<file path="config.mk">
export PLATFORM = ihp-sg13g2
export DESIGN_NAME = router_port_tx
export DESIGN_NICKNAME = d
export VERILOG_FILES = /design/src/rtl/router_pkg.sv /design/src/rtl/router_tx_fifo.sv /design/src/rtl/router_port_tx.sv
export SDC_FILE = /design/constraint.sdc
export NUM_CORES = 1
export LEC_CHECK = 0
export BUFFER_PORTS_ARGS = -buffer_cell sg13g2_buf_2
export CAP_MARGIN = 20
export CORE_ASPECT_RATIO = 1.2
export CORE_MARGIN = 20
export CORE_UTILIZATION = 25
export CTS_BUF_LIST = sg13g2_buf_16
export DETAILED_ROUTE_END_ITERATION = 10
export GPL_ROUTABILITY_DRIVEN = 1
export PLACE_DENSITY = 0.43
export SLEW_MARGIN = 10
export SYNTH_ARGS = -nofsm -noshare
export SYNTH_HDL_FRONTEND = slang
export SYNTH_SLANG_ARGS = --single-unit
</file>
<file path="constraint.sdc">
create_clock -name clock -period 2 [get_ports clock]
set_input_delay 0.4 -clock clock [delete_from_list [all_inputs] [get_ports clock]]
set_output_delay 0.4 -clock clock [all_outputs]
set_load 0.01 [all_outputs]
</file>
<file path="src/rtl/router_pkg.sv">
`default_nettype none
`timescale 1ns/1ps
// +-------------------------------------------------------------------------+
// | router_pkg : shared constants, tx FSM states and FIFO entry tag layout  |
// | Revision   : 1.0                                                        |
// +-------------------------------------------------------------------------+
package router_pkg;

  localparam int NUM_PORTS   = 16;
  localparam int ADDR_W      = 4;
  localparam int DEFAULT_PAD = 5;

  typedef enum logic [2:0] {
    IDLE      = 3'd0,
    WAIT_PORT = 3'd1,
    ADDR      = 3'd2,
    PAD       = 3'd3,
    DATA      = 3'd4,
    STALL     = 3'd5,
    DONE      = 3'd6
  } tx_state_e;

  // Upper part of a FIFO entry; the payload word is appended below it.
  typedef struct packed {
    logic [ADDR_W-1:0] addr;
    logic              last;
  } tx_tag_t;

  localparam int TAG_W = $bits(tx_tag_t);

endpackage
`default_nettype wire

</file>
<file path="src/rtl/router_tx_fifo.sv">
`default_nettype none
`timescale 1ns/1ps
// +-------------------------------------------------------------------------+
// | router_tx_fifo : synchronous FIFO, wrap-bit pointers, show-ahead head   |
// | Revision       : 1.0                                                    |
// +-------------------------------------------------------------------------+
module router_tx_fifo #(
  parameter int WIDTH = 13,
  parameter int DEPTH = 8
) (
  input  logic                     clock,
  input  logic                     reset,
  input  logic                     push,
  input  logic                     pop,
  input  logic [WIDTH-1:0]         wdata,
  output logic [WIDTH-1:0]         rdata,
  output logic                     full,
  output logic                     empty,
  output logic [$clog2(DEPTH):0]   level
);

  localparam int PTR_W = $clog2(DEPTH);

  logic [WIDTH-1:0] mem_q [DEPTH];
  logic [PTR_W:0]   wr_ptr_q;
  logic [PTR_W:0]   rd_ptr_q;

  assign empty = (wr_ptr_q == rd_ptr_q);
  assign full  = (wr_ptr_q[PTR_W] != rd_ptr_q[PTR_W]) &&
                 (wr_ptr_q[PTR_W-1:0] == rd_ptr_q[PTR_W-1:0]);
  assign level = wr_ptr_q - rd_ptr_q;
  assign rdata = mem_q[rd_ptr_q[PTR_W-1:0]];

  always_ff @(posedge clock) begin
    if (push && !full) begin
      mem_q[wr_ptr_q[PTR_W-1:0]] <= wdata;
    end
  end

  always_ff @(posedge clock) begin
    if (reset) begin
      wr_ptr_q <= '0;
      rd_ptr_q <= '0;
    end else begin
      if (push && !full) wr_ptr_q <= wr_ptr_q + (PTR_W+1)'(1);
      if (pop && !empty) rd_ptr_q <= rd_ptr_q + (PTR_W+1)'(1);
    end
  end

endmodule
`default_nettype wire

</file>
<file path="src/rtl/router_port_tx.sv">
`default_nettype none
`timescale 1ns/1ps
// +-------------------------------------------------------------------------+
// | router_port_tx : byte stream -> router bit-serial din/valid_n/frame_n    |
// | Option         : ROUTER_TX_STATS_EN enables pkt_count/byte_count        |
// | Revision       : 1.0                                                    |
// +-------------------------------------------------------------------------+
module router_port_tx
  import router_pkg::*;
#(
  parameter int FIFO_DEPTH = 8,
  parameter int PAD_CYCLES = DEFAULT_PAD,
  parameter int DATA_W     = 8
) (
  input  logic                 clock,
  input  logic                 reset,
  input  logic                 s_valid,
  output logic                 s_ready,
  input  logic [DATA_W-1:0]    s_data,
  input  logic                 s_last,
  input  logic [ADDR_W-1:0]    s_addr,
  input  logic [NUM_PORTS-1:0] dst_busy_n,
  output logic                 din,
  output logic                 valid_n,
  output logic                 frame_n,
  output logic                 tx_active,
  output logic                 pkt_done,
  output logic [15:0]          pkt_count,
  output logic [15:0]          byte_count
);

  localparam int ENTRY_W  = TAG_W + DATA_W;
  localparam int LVL_W    = $clog2(FIFO_DEPTH) + 1;
  localparam int CNT_MAX0 = (PAD_CYCLES > DATA_W) ? PAD_CYCLES : DATA_W;
  localparam int CNT_MAX  = (CNT_MAX0 > ADDR_W) ? CNT_MAX0 : ADDR_W;
  localparam int CNT_W    = $clog2(CNT_MAX);
  localparam logic [CNT_W-1:0] ADDR_LAST = CNT_W'(ADDR_W - 1);
  localparam logic [CNT_W-1:0] PAD_LAST  = CNT_W'(PAD_CYCLES - 1);
  localparam logic [CNT_W-1:0] DATA_LAST = CNT_W'(DATA_W - 1);

  logic               w_push;
  logic               w_pop;
  logic               w_full;
  logic               w_empty;
  logic [LVL_W-1:0]   w_level;
  logic [ENTRY_W-1:0] w_wdata;
  logic [ENTRY_W-1:0] w_rdata;
  tx_tag_t            w_head_tag;
  logic [DATA_W-1:0]  w_head_data;
  logic [DATA_W-1:0]  w_data_sh;
  logic               w_more;

  tx_state_e          state_q;
  logic [CNT_W-1:0]   cnt_q;
  logic [ADDR_W-1:0]  addr_sh_q;
  logic               din_q;
  logic               valid_n_q;
  logic               frame_n_q;
  logic               tx_active_q;
  logic               pkt_done_q;

  assign s_ready     = !w_full;
  assign w_push      = s_valid && !w_full;
  assign w_wdata     = {s_addr, s_last, s_data};
  assign w_head_tag  = w_rdata[ENTRY_W-1 -: TAG_W];
  assign w_head_data = w_rdata[DATA_W-1:0];
  assign w_data_sh   = w_head_data >> cnt_q;
  assign w_pop       = (state_q == DATA) && (cnt_q == DATA_LAST);
  // Another entry is available right after the current one retires.
  assign w_more      = (w_level > LVL_W'(1)) || w_push;

  router_tx_fifo #(
    .WIDTH (ENTRY_W),
    .DEPTH (FIFO_DEPTH)
  ) u_fifo (
    .clock (clock),
    .reset (reset),
    .push  (w_push),
    .pop   (w_pop),
    .wdata (w_wdata),
    .rdata (w_rdata),
    .full  (w_full),
    .empty (w_empty),
    .level (w_level)
  );

  // Serial outputs default to idle each cycle; each state overrides what it drives.
  always_ff @(posedge clock) begin
    if (reset) begin
      state_q     <= IDLE;
      cnt_q       <= '0;
      addr_sh_q   <= '0;
      din_q       <= 1'b0;
      valid_n_q   <= 1'b1;
      frame_n_q   <= 1'b1;
      tx_active_q <= 1'b0;
      pkt_done_q  <= 1'b0;
    end else begin
      din_q       <= 1'b0;
      valid_n_q   <= 1'b1;
      frame_n_q   <= 1'b1;
      tx_active_q <= 1'b0;
      pkt_done_q  <= 1'b0;
      unique case (state_q)
        IDLE: begin
          if (!w_empty) state_q <= WAIT_PORT;
        end
        WAIT_PORT: begin
          addr_sh_q <= w_head_tag.addr;
          if (dst_busy_n[w_head_tag.addr]) begin
            cnt_q   <= '0;
            state_q <= ADDR;
          end
        end
        ADDR: begin
          din_q       <= addr_sh_q[0];
          frame_n_q   <= 1'b0;
          tx_active_q <= 1'b1;
          addr_sh_q   <= addr_sh_q >> 1;
          if (cnt_q == ADDR_LAST) begin
            cnt_q   <= '0;
            state_q <= PAD;
          end else begin
            cnt_q <= cnt_q + CNT_W'(1);
          end
        end
        PAD: begin
          din_q       <= 1'b1;
          frame_n_q   <= 1'b0;
          tx_active_q <= 1'b1;
          if (cnt_q == PAD_LAST) begin
            cnt_q   <= '0;
            state_q <= DATA;
          end else begin
            cnt_q <= cnt_q + CNT_W'(1);
          end
        end
        DATA: begin
          din_q       <= w_data_sh[0];
          valid_n_q   <= 1'b0;
          frame_n_q   <= 1'b0;
          tx_active_q <= 1'b1;
          if (cnt_q == DATA_LAST) begin
            cnt_q <= '0;
            if (w_head_tag.last) begin
              frame_n_q <= 1'b1;
              state_q   <= DONE;
            end else if (!w_more) begin
              state_q <= STALL;
            end
          end else begin
            cnt_q <= cnt_q + CNT_W'(1);
          end
        end
        STALL: begin
          din_q       <= 1'b1;
          frame_n_q   <= 1'b0;
          tx_active_q <= 1'b1;
          if (!w_empty) state_q <= DATA;
        end
        DONE: begin
          pkt_done_q <= 1'b1;
          state_q    <= IDLE;
        end
        default: state_q <= IDLE;
      endcase
    end
  end

  assign din       = din_q;
  assign valid_n   = valid_n_q;
  assign frame_n   = frame_n_q;
  assign tx_active = tx_active_q;
  assign pkt_done  = pkt_done_q;

`ifdef ROUTER_TX_STATS_EN
  logic [15:0] pkt_count_q;
  logic [15:0] byte_count_q;

  always_ff @(posedge clock) begin
    if (reset) begin
      pkt_count_q  <= '0;
      byte_count_q <= '0;
    end else begin
      if (state_q == DONE) pkt_count_q <= pkt_count_q + 16'd1;
      if (w_pop) byte_count_q <= byte_count_q + 16'd1;
    end
  end

  assign pkt_count  = pkt_count_q;
  assign byte_count = byte_count_q;
`else
  assign pkt_count  = '0;
  assign byte_count = '0;
`endif

endmodule
`default_nettype wire

</file>
==> metrics.md, run 1 <==
| Metric | Value |
|---|---|
| Routed via count divided by cell count | 5.65 |
| Minimum period implied by the final worst setup slack | 1.84 ns |
| Area growth from synthesis to layout | 28.9% |
| Number of violations reported at the end of detailed-routing iteration 0 | 125 |
| Dominant cell type by count on the critical path | sg13g2_o21ai_1 |
| Worst Setup Slack, final | 0.162 ns |
| Area of the mapped netlist | 0.0119 mm^2 |
| Series of cell instances along the critical path | buf_1 > buf_1 > mux4_1 > nor2b_1 > a21oi_1 > o21ai_1 > mux4_1 > o21ai_1 > o21ai_1 |
| Final Max Tran Viols | 0 |
| Count of fill cells added during filler insertion | 2945 |
| Die Footprint | 0.0666 mm^2 |
| CTS max path bufs | 3 |
| Setup slack at placement | 0.164 ns |
| Classification of the worst-slack hold path | primary input to register |
| Fraction of the yosys area taken by sequential cells | 0.536 |
| Metal2 Wirelength | 12600 um |
| Unrepaired setup endpoints after global routing | no |
| Tap cell count | 0 |
| Count of input and output buffers | 37 |
| Via count of the routed design | 4109 |
| Gate count of the mapped netlist | 521 |
| Synthesized flop and latch total | 130 |
| Nature of the critical path startpoint | register |
| Least-Margin Pin Slew | 0.460 ns |
| Half-perimeter wire length of the detailed placement result | 17000 um |
| Number of diodes | 0 |
| Core area | 0.0466 mm^2 |
| Number of warnings reported in the yosys synthesis log | 1 |
| Fraction of the cycle the final worst path needs | 0.919 |
| Global route overflow | 0 |
| Final core occ | 0.329 |
| End of the worst register-to-register path | din$_SDFF_PP0_ |
| VDD IR max | 7.15 mV |
| Critical Path Fanout Max | 6 |
| Global-route wire length before repair | 34500 um |
| Final #Nets | 759 |
| Slowest stage cell on the critical path | sg13g2_mux4_1 |
| Sum of negative setup slack | 0 ns |
| Most frequent cells in the layout | sg13g2_dfrbpq_1, sg13g2_tiehi, sg13g2_mux2_1 |
| Worst hold endpoint | addr_sh_q[0]$_SDFFE_PP0P_ |
| Metal3 WL | 10300 um |
| Number of primary I/O pins | 70 |
| Status | finished, violations left |
| Mean cell area of the mapped netlist | 22.8 um^2 |
| Die width | 239 um |
| Detail Route Antenna Nets | 0 |
| FMAX | 544 MHz |
| GRT Overall Usage | 0.0466 |
| Pins over their fanout limit | 1 |
| CP peak stage delay | 0.29 ns |
| Ys flop type | sg13g2_dfrbpq_1 |
| Share of post-route cells with drive strength above 1 | 0.142 |
| Hold Path Depth | 2 |
| Vias in the first global route | 4543 |
| GPL Wtd Cong | 0.526 |
| Metal4 WL | 107 um |
| Clock insertion delay at the later pin of the skew report | 0.29 ns |
| Max-cap viol count | 0 |
| Clock tree from TritonCTS | done |
| Power per unit of standard cell area | 653 mW/mm^2 |
| Depth of the CTS H-tree | 5 |
| Hold_sp | reset |
| Arrival time of data at the critical path endpoint | 2.00 ns |
| Final Routed Wirelength | 23000 um |
| Number of different library cells in the post-synthesis netlist | 31 |
| Largest net degree at the start of global routing | 17 |
| Number of hold violations in the final report | 0 |
| Vertical die dimension | 279 um |
| Clock-pin slew on the worst setup and hold paths | 0.02 ns |
| CTS-repair resized insts | 0 |
| Detailed-router iteration count before antenna repair | 4 |
| Number of cells on the worst reg-to-reg path | 9 |
| Worst Clk Skew | 0.00866 ns |
| Cell leakage power | 2070 nW |
| Slew headroom | 0.816 |
| Required time at the worst-slack endpoint | 2.16 ns |
| Avg WL per Cell | 31.6 um |
| Nature of the critical path endpoint | register |
| Site row count | 62 |
| Number of setup violations in the final report | 0 |
| Setup slack on the worst flop-to-flop path | 0.16 ns |
| Failing checks | fanout limit |
| Classification of the worst setup path | register to register |
| CTS root buf | sg13g2_buf_16 |
| DRC viols | 0 |
| Clock buffer count from CTS | 49 |
| Clk sinks | 130 |
| Setup Buffers After CTS | 0 |
| Effective utilization at floorplan | 0.255 |
| Post-CTS Hold Fix Bufs | 0 |
| Antenna violations before repair | 0 |
## logic make-up after synthesis
kind of cell	Yosys count	share of synthesized area
buffers and inverters	89	0.0611
flip-flops	130	0.536
XOR/XNOR	14	0.0171
AND/OR/NAND/NOR	98	0.0713
multiplexers	153	0.284
AO/OA/AOI/OAI	35	0.0292
other	2	0.00122
## power breakdown
| group | internal (W) | switching (W) |
|---|---|---|
| clock | 0.00354 | 0.00116 |
| combinational | 0.000529 | 0.000381 |
| sequential | 0.00419 | 0.000201 |
| total | 0.00826 | 0.00174 |
## final cells by class
class / instances / area (um^2) / share of cell area
sequential: 130 / 6370 / 0.416
multi-input combinational: 300 / 4770 / 0.312
clock buffer: 49 / 2220 / 0.145
tie: 162 / 1180 / 0.0768
timing repair buffer: 76 / 719 / 0.0469
inverter: 8 / 43.5 / 0.00284
clock inverter: 2 / 10.9 / 0.000711
## state kept, by name, summed over array words and instances, names as in the netlist, named ones only
| register | count |
|---|---|
| u_fifo.rd_ptr_q | 4 |
| u_fifo.mem_q | 104 |
| frame_n | 1 |
| addr_sh_q | 4 |
| valid_n | 1 |
| state_q | 3 |
| u_fifo.wr_ptr_q | 4 |
| din | 1 |
| cnt_q | 3 |
| tx_active | 1 |
| pkt_done | 1 |
## synth_stat cells, types with 3 or more instances
cell type	number	area (um^2)
sg13g2_mux4_1	30	1140
sg13g2_inv_1	8	43.5
sg13g2_nand2b_1	5	45.4
sg13g2_buf_4	4	58.1
sg13g2_nor2b_1	9	81.6
sg13g2_nor2_1	26	189
sg13g2_nand2_1	18	131
sg13g2_buf_1	61	443
sg13g2_xor2_1	5	72.6
sg13g2_xnor2_1	9	131
sg13g2_a22oi_1	3	32.5
sg13g2_mux2_1	123	2230
sg13g2_buf_2	15	136
sg13g2_nor4_1	3	32.7
sg13g2_a21oi_1	10	90.7
sg13g2_nand3_1	9	81.6
sg13g2_o21ai_1	17	154
sg13g2_a221oi_1	3	43.5
sg13g2_and2_1	5	45.4
sg13g2_dfrbpq_1	130	6370
sg13g2_nor3_1	15	136
## through the flow
step	power (W)	area, um^2	cells	hold WS, ns
final	0.0100	15300	727	0.295
after global routing	0.0103	15300	727	0.253
after CTS	0.0101	15300	727	0.272
after detailed placement	0.00532	13100	676	0.301
after global placement	0.00530	13100	676	0.308
after floorplan	0.00508	13000	681	0.283
## critical path, delay by kind of cell, from the launching register on
family          cells  cell delay, ns
buf+inv             2            0.48
flops               1            0.26
mux                 2            0.51
simple gates        1            0.08
compound gates      4            0.39
## worst max path at each step
stage / startpoint / end / slack [ns] / cells after the start
after global routing: register / cnt_q[1]$_SDFFE_PP0P_ / 0.04 / 8
after detailed placement: register / cnt_q[1]$_SDFFE_PP0P_ / 0.16 / 8
after CTS: register / din$_SDFF_PP0_ / 0.16 / 9
after global placement: register / din$_SDFF_PP0_ / 0.20 / 10
after floorplan: register / state_q[0]$_SDFFE_PP0P_ / 0.32 / 9
final: register / din$_SDFF_PP0_ / 0.16 / 9
## per-layer routing
| metal | vias up | share of wire | global-route usage |
|---|---|---|---|
| Metal1 | 2208 | - | - |
| Metal2 | 1875 | 0.55 | 0.117 |
| Metal3 | 26 | 0.45 | 0.0741 |
| Metal4 | 0 | 0.0047 | 0 |
| Metal5 | - | 0 | 0 |
No activity file was read; power rests on OpenSTA's default activity.
==> run 2: changes to the inputs <==
Settings changed: CORE_MARGIN 20 to default, REMOVE_ABC_BUFFERS from default to 1.
==> metrics.md, run 2 (synthesis gave the netlist of run 1 again) <==
| Metric | Value |
|---|---|
| Status | finished, violations left |
| Failing checks | fanout limit |
| Final Routed Wirelength | 22900 um |
| Number of primary I/O pins | 70 |
| Fraction of the cycle the final worst path needs | 0.932 |
| Sum of negative setup slack | 0 ns |
| Number of setup violations in the final report | 0 |
| Classification of the worst setup path | register to register |
| Avg WL per Cell | 31.4 um |
| Via count of the routed design | 4174 |
| Die Footprint | 0.0641 mm^2 |
| Die width | 234 um |
| Detail Route Antenna Nets | 0 |
| Required time at the worst-slack endpoint | 2.15 ns |
| Half-perimeter wire length of the detailed placement result | 17200 um |
| Vertical die dimension | 274 um |
| VDD IR max | 6.17 mV |
| Setup slack at placement | 0.101 ns |
| Final Hold Slack | 0.310 ns |
| Unrepaired setup endpoints after global routing | no |
| Vias in the first global route | 4524 |
| CTS root buf | sg13g2_buf_16 |
| Classification of the worst-slack hold path | register to register |
| Worst Clk Skew | 0.0178 ns |
| GPL Wtd Cong | 0.461 |
| DRC viols | 0 |
| FMAX | 536 MHz |
| Antenna violations before repair | 0 |
| Final Max Tran Viols | 0 |
| Effective utilization at floorplan | 0.255 |
| Routed via count divided by cell count | 5.73 |
| Arrival time of data at the critical path endpoint | 2.02 ns |
| Clock insertion delay at the later pin of the skew report | 0.30 ns |
| Number of hold violations in the final report | 0 |
| Detailed-router iteration count before antenna repair | 4 |
| Critical Path Fanout Max | 8 |
| Largest net degree at the start of global routing | 17 |
| Global route overflow | 0 |
| Max FFs per register | 104 |
| Clock-pin slew on the worst setup and hold paths | 0.02 ns |
| Cell leakage power | 2070 nW |
| Cell count after placement | 677 |
| Core area | 0.0466 mm^2 |
| Minimum period implied by the final worst setup slack | 1.86 ns |
| Pins over their fanout limit | 1 |
| Worst Setup Slack, final | 0.135 ns |
| Site row count | 62 |
| Area growth from synthesis to layout | 28.7% |
| Number of violations reported at the end of detailed-routing iteration 0 | 161 |
| CTS-repair resized insts | 0 |
| Count of fill cells added during filler insertion | 2937 |
| Nature of the critical path startpoint | register |
| Area taken by multi-input logic gates | 0.00477 mm^2 |
| Most frequent cells in the layout | sg13g2_dfrbpq_1, sg13g2_tiehi, sg13g2_mux2_1 |
| Clk sinks | 130 |
| Max-cap viol count | 0 |
| Final #Nets | 761 |
| Clock buffer count from CTS | 49 |
| Count of placed standard cells in the final layout, fillers left out | 729 |
| GRT Overall Usage | 0.0481 |
| Depth of the CTS H-tree | 5 |
| Clock tree from TritonCTS | done |
| Global-route wire length before repair | 34500 um |
| Least-Margin Pin Slew | 0.494 ns |
| Share of post-route cells with drive strength above 1 | 0.136 |
| Number of diodes | 0 |
| Slew headroom | 0.803 |
| Count of input and output buffers | 37 |
| Footprint of the flip-flops and latches | 0.00637 mm^2 |
| CTS max path bufs | 3 |
| Tap cell count | 0 |
| Power per unit of standard cell area | 656 mW/mm^2 |
| Nature of the critical path endpoint | register |
==> run 2: changes by cell type in the layout (fill, tap and decap cells not counted) <==
cell,delta
sg13g2_buf_1,+6
sg13g2_buf_4,-3
sg13g2_buf_8,-1
==> run 2: what timing repair did <==
| action | CTS | global route |
|---|---|---|
| setup endpoints to repair | 0 | 2 |
| setup buffers | 0 | 1 |
| hold buffers | 0 | 0 |
| hold endpoints to repair | 0 | 0 |
==> run 2: worst max-delay path: stages (launching register included) <==
cell and delay [ns]:
sg13g2_dfrbpq_1 0.31, sg13g2_buf_2 0.24, sg13g2_buf_1 0.32, sg13g2_mux4_1 0.31
sg13g2_mux4_1 0.19, sg13g2_mux4_1 0.20, sg13g2_o21ai_1 0.10, sg13g2_o21ai_1 0.06
==> run 2: final cells by class <==
class | count | share of cell area
Inverter | 8 | 0.00285
Multi-Input combinational cell | 300 | 0.312
Sequential cell | 130 | 0.417
Clock buffer | 49 | 0.145
Clock inverter | 2 | 0.000712
Tie cell | 162 | 0.0769
Timing Repair Buffer | 78 | 0.0455
==> run 2: final timing paths <==
path	start	to	slack, ns	depth (start not counted)
worst max-delay path	register	din$_SDFF_PP0_	0.14	7
worst min-delay path	addr_sh_q[3]$_SDFFE_PP0P_	addr_sh_q[3]$_SDFFE_PP0P_	0.31	2
worst max register to register	register	din$_SDFF_PP0_	0.14	7
worst min register to register	addr_sh_q[3]$_SDFFE_PP0P_	addr_sh_q[3]$_SDFFE_PP0P_	0.31	2
==> run 2: routing by layer <==
layer	track usage	vias up	wire (um)
Metal5	0	-	0
Metal1	-	2203	-
Metal3	0.0764	26	10200
Metal2	0.120	1945	12600
Metal4	0	0	61
==> run 2: per-stage QoR <==
stage                     power [W]   util  cell area (um^2)
after detailed placement    0.00532  0.280             13000
after floorplan             0.00503      -             12400
after global placement      0.00531  0.280             13000
after CTS                    0.0101  0.328             15300
final                        0.0100  0.328             15300
after global routing         0.0104  0.328             15300
==> run 2: where the power goes <==
group	switching (W)	internal, W
clock network	0.00118	0.00354
registers	0.000216	0.00419
logic	0.000378	0.000532
total	0.00177	0.00826
==> run 3: changes to the inputs <==
Settings changed: CORE_UTILIZATION 25 to 30, PLACE_DENSITY 0.43 to 0.49.
==> metrics.md, run 3 (synthesis gave the netlist of run 1 again) <==
| Metric | Value |
|---|---|
| Setup Buffers After CTS | 0 |
| Worst path buffer plus inverter count | 2 |
| Final Routed Wirelength | 21500 um |
| Fraction of power consumed by the clock network | 0.470 |
| Count of fill cells added during filler insertion | 2316 |
| Cell count after placement | 675 |
| Clk sinks | 130 |
| Nature of the critical path endpoint | register |
| Count of placed standard cells in the final layout, fillers left out | 727 |
| Clock tree from TritonCTS | done |
| Number of primary I/O pins | 70 |
| Worst Setup Slack, final | 0.171 ns |
| Sw Ratio | 0.174 |
| CP peak stage delay | 0.28 ns |
| Setup slack on the worst flop-to-flop path | 0.17 ns |
| Minimum period implied by the final worst setup slack | 1.83 ns |
| GRT Overall Usage | 0.0537 |
| Critical Path Fanout Max | 7 |
| Power per unit of standard cell area | 654 mW/mm^2 |
| Dominant cell type by count on the critical path | sg13g2_mux2_1 |
| Classification of the worst-slack hold path | primary input to register |
| Vertical die dimension | 253 um |
| Max-cap viol count | 0 |
| Portion of total power attributed to sequential cells | 0.440 |
| Failing checks | fanout limit |
| Final #Nets | 759 |
| Number of violations reported at the end of detailed-routing iteration 0 | 192 |
| CTS-repair resized insts | 0 |
| Fraction of the cycle the final worst path needs | 0.914 |
| Slew headroom | 0.838 |
| Effective utilization at floorplan | 0.305 |
| Antenna violations before repair | 0 |
| Detailed-router iteration count before antenna repair | 4 |
| CP delay by family, top | multiplexers |
| Least-Margin Pin Slew | 0.407 ns |
| Clock-pin slew on the worst setup and hold paths | 0.02 ns |
| Vias in the first global route | 4498 |
| Nature of the critical path startpoint | register |
| GPL Wtd Cong | 0.497 |
| CTS max path bufs | 3 |
| Slowest stage cell on the critical path | sg13g2_mux4_1 |
| Core area | 0.0390 mm^2 |
| Global-route wire length before repair | 33100 um |
| Total power | 0.00999 W |
| Pins over their fanout limit | 1 |
| Post-CTS Hold Fix Bufs | 0 |
| Die Footprint | 0.0548 mm^2 |
| Internal | 0.00825 W |
| Routed via count divided by cell count | 5.65 |
| DRC viols | 0 |
| Area growth from synthesis to layout | 28.6% |
| Avg WL per Cell | 29.6 um |
| Die width | 217 um |
| Worst Clk Skew | 0.00577 ns |
| Largest net degree at the start of global routing | 17 |
| VDD IR max | 11.1 mV |
| FMAX | 547 MHz |
| Final Max Tran Viols | 0 |
| CTS root buf | sg13g2_buf_16 |
| Gate power share | 0.090 |
| Share of post-route cells with drive strength above 1 | 0.136 |
| Number of setup violations in the final report | 0 |
| Count of input and output buffers | 37 |
| Most frequent cells in the layout | sg13g2_dfrbpq_1, sg13g2_tiehi, sg13g2_mux2_1 |
| Switch Pwr | 0.00174 W |
| Number of hold violations in the final report | 0 |
| Classification of the worst setup path | register to register |
| Detail Route Antenna Nets | 0 |
| Clock buffer count from CTS | 49 |
| Depth of the CTS H-tree | 5 |
| Series of cell instances along the critical path | buf_1 > inv_1 > mux2_1 > mux4_1 > a21o_1 > a221oi_1 > or3_2 > mux2_1 |
| Max FFs per register | 104 |
| Half-perimeter wire length of the detailed placement result | 16100 um |
| Status | finished, violations left |
| Via count of the routed design | 4107 |
| Setup slack at placement | 0.0967 ns |
| Unrepaired setup endpoints after global routing | no |
| Arrival time of data at the critical path endpoint | 1.99 ns |
| Tap cell count | 0 |
| Global route overflow | 0 |
| Cell leakage power | 1600 nW |
| Site row count | 57 |
| Clock insertion delay at the later pin of the skew report | 0.29 ns |
| Number of diodes | 0 |
| Required time at the worst-slack endpoint | 2.17 ns |
run 3: cell count changes in the layout (fill, tap and decap cells not counted):
cell          previous run  this run
sg13g2_buf_4             0         4
sg13g2_buf_2            44        41
sg13g2_buf_1            31        29
sg13g2_buf_8             3         2
run 3: power groups by stage:
stage          logic, W  registers (W)  clock network (W)
3_3_place_gp   0.000887        0.00441                  0
4_1_cts        0.000905        0.00440            0.00474
5_1_grt        0.000997        0.00443            0.00488
3_5_place_dp   0.000896        0.00442                  0
6_report       0.000902        0.00439            0.00470
2_1_floorplan  0.000694        0.00434                  0
run 3: worst reg2reg max path, delay by kind of cell, from the launching register on:
| kind | cells | stage delay (ns) |
|---|---|---|
| AOI/OAI and AO/OA | 2 | 0.27 |
| DFF | 1 | 0.27 |
| and+or+nand+nor | 1 | 0.18 |
| muxes | 3 | 0.70 |
| buffers and inverters | 2 | 0.28 |
run 3: path summary, 6_finish.rpt:
| path | to | from | cells after the start |
|---|---|---|---|
| min | state_q[1]$_SDFFE_PP0P_ | reset | 2 |
| min reg2reg | u_fifo.mem_q[3][2]$_DFFE_PP_ | u_fifo.mem_q[3][2]$_DFFE_PP_ | 1 |
| max reg2reg | state_q[0]$_SDFFE_PP0P_ | register | 8 |
| max | state_q[0]$_SDFFE_PP0P_ | register | 8 |
run 3: stage by stage:
step | area, um^2 | util | hold slack [ns] | TNS (ns)
2_1_floorplan | 12400 | - | 0.281 | -0.324
3_3_place_gp | 13000 | 0.334 | 0.302 | 0
3_5_place_dp | 13000 | 0.334 | 0.311 | 0
4_1_cts | 15300 | 0.392 | 0.290 | 0
5_1_grt | 15300 | 0.392 | 0.294 | 0
6_report | 15300 | 0.392 | 0.311 | 0
run 3: layer usage:
| metal | track usage | wire length (um) | vias to the layer above |
|---|---|---|---|
| Metal5 | 0 | 0 | - |
| Metal4 | 0 | 308 | 0 |
| Metal3 | 0.0861 | 9500 | 48 |
| Metal2 | 0.134 | 11700 | 1856 |
| Metal1 | - | - | 2203 |
run 3: final cells by class:
cell class | instances | area, um^2 | share of cell area
inverter | 8 | 43.5 | 0.00285
clock inverter | 2 | 10.9 | 0.000712
multi-input combinational | 300 | 4770 | 0.312
timing repair buffer | 76 | 688 | 0.0450
sequential | 130 | 6370 | 0.417
clock buffer | 49 | 2220 | 0.145
tie | 162 | 1180 | 0.0769
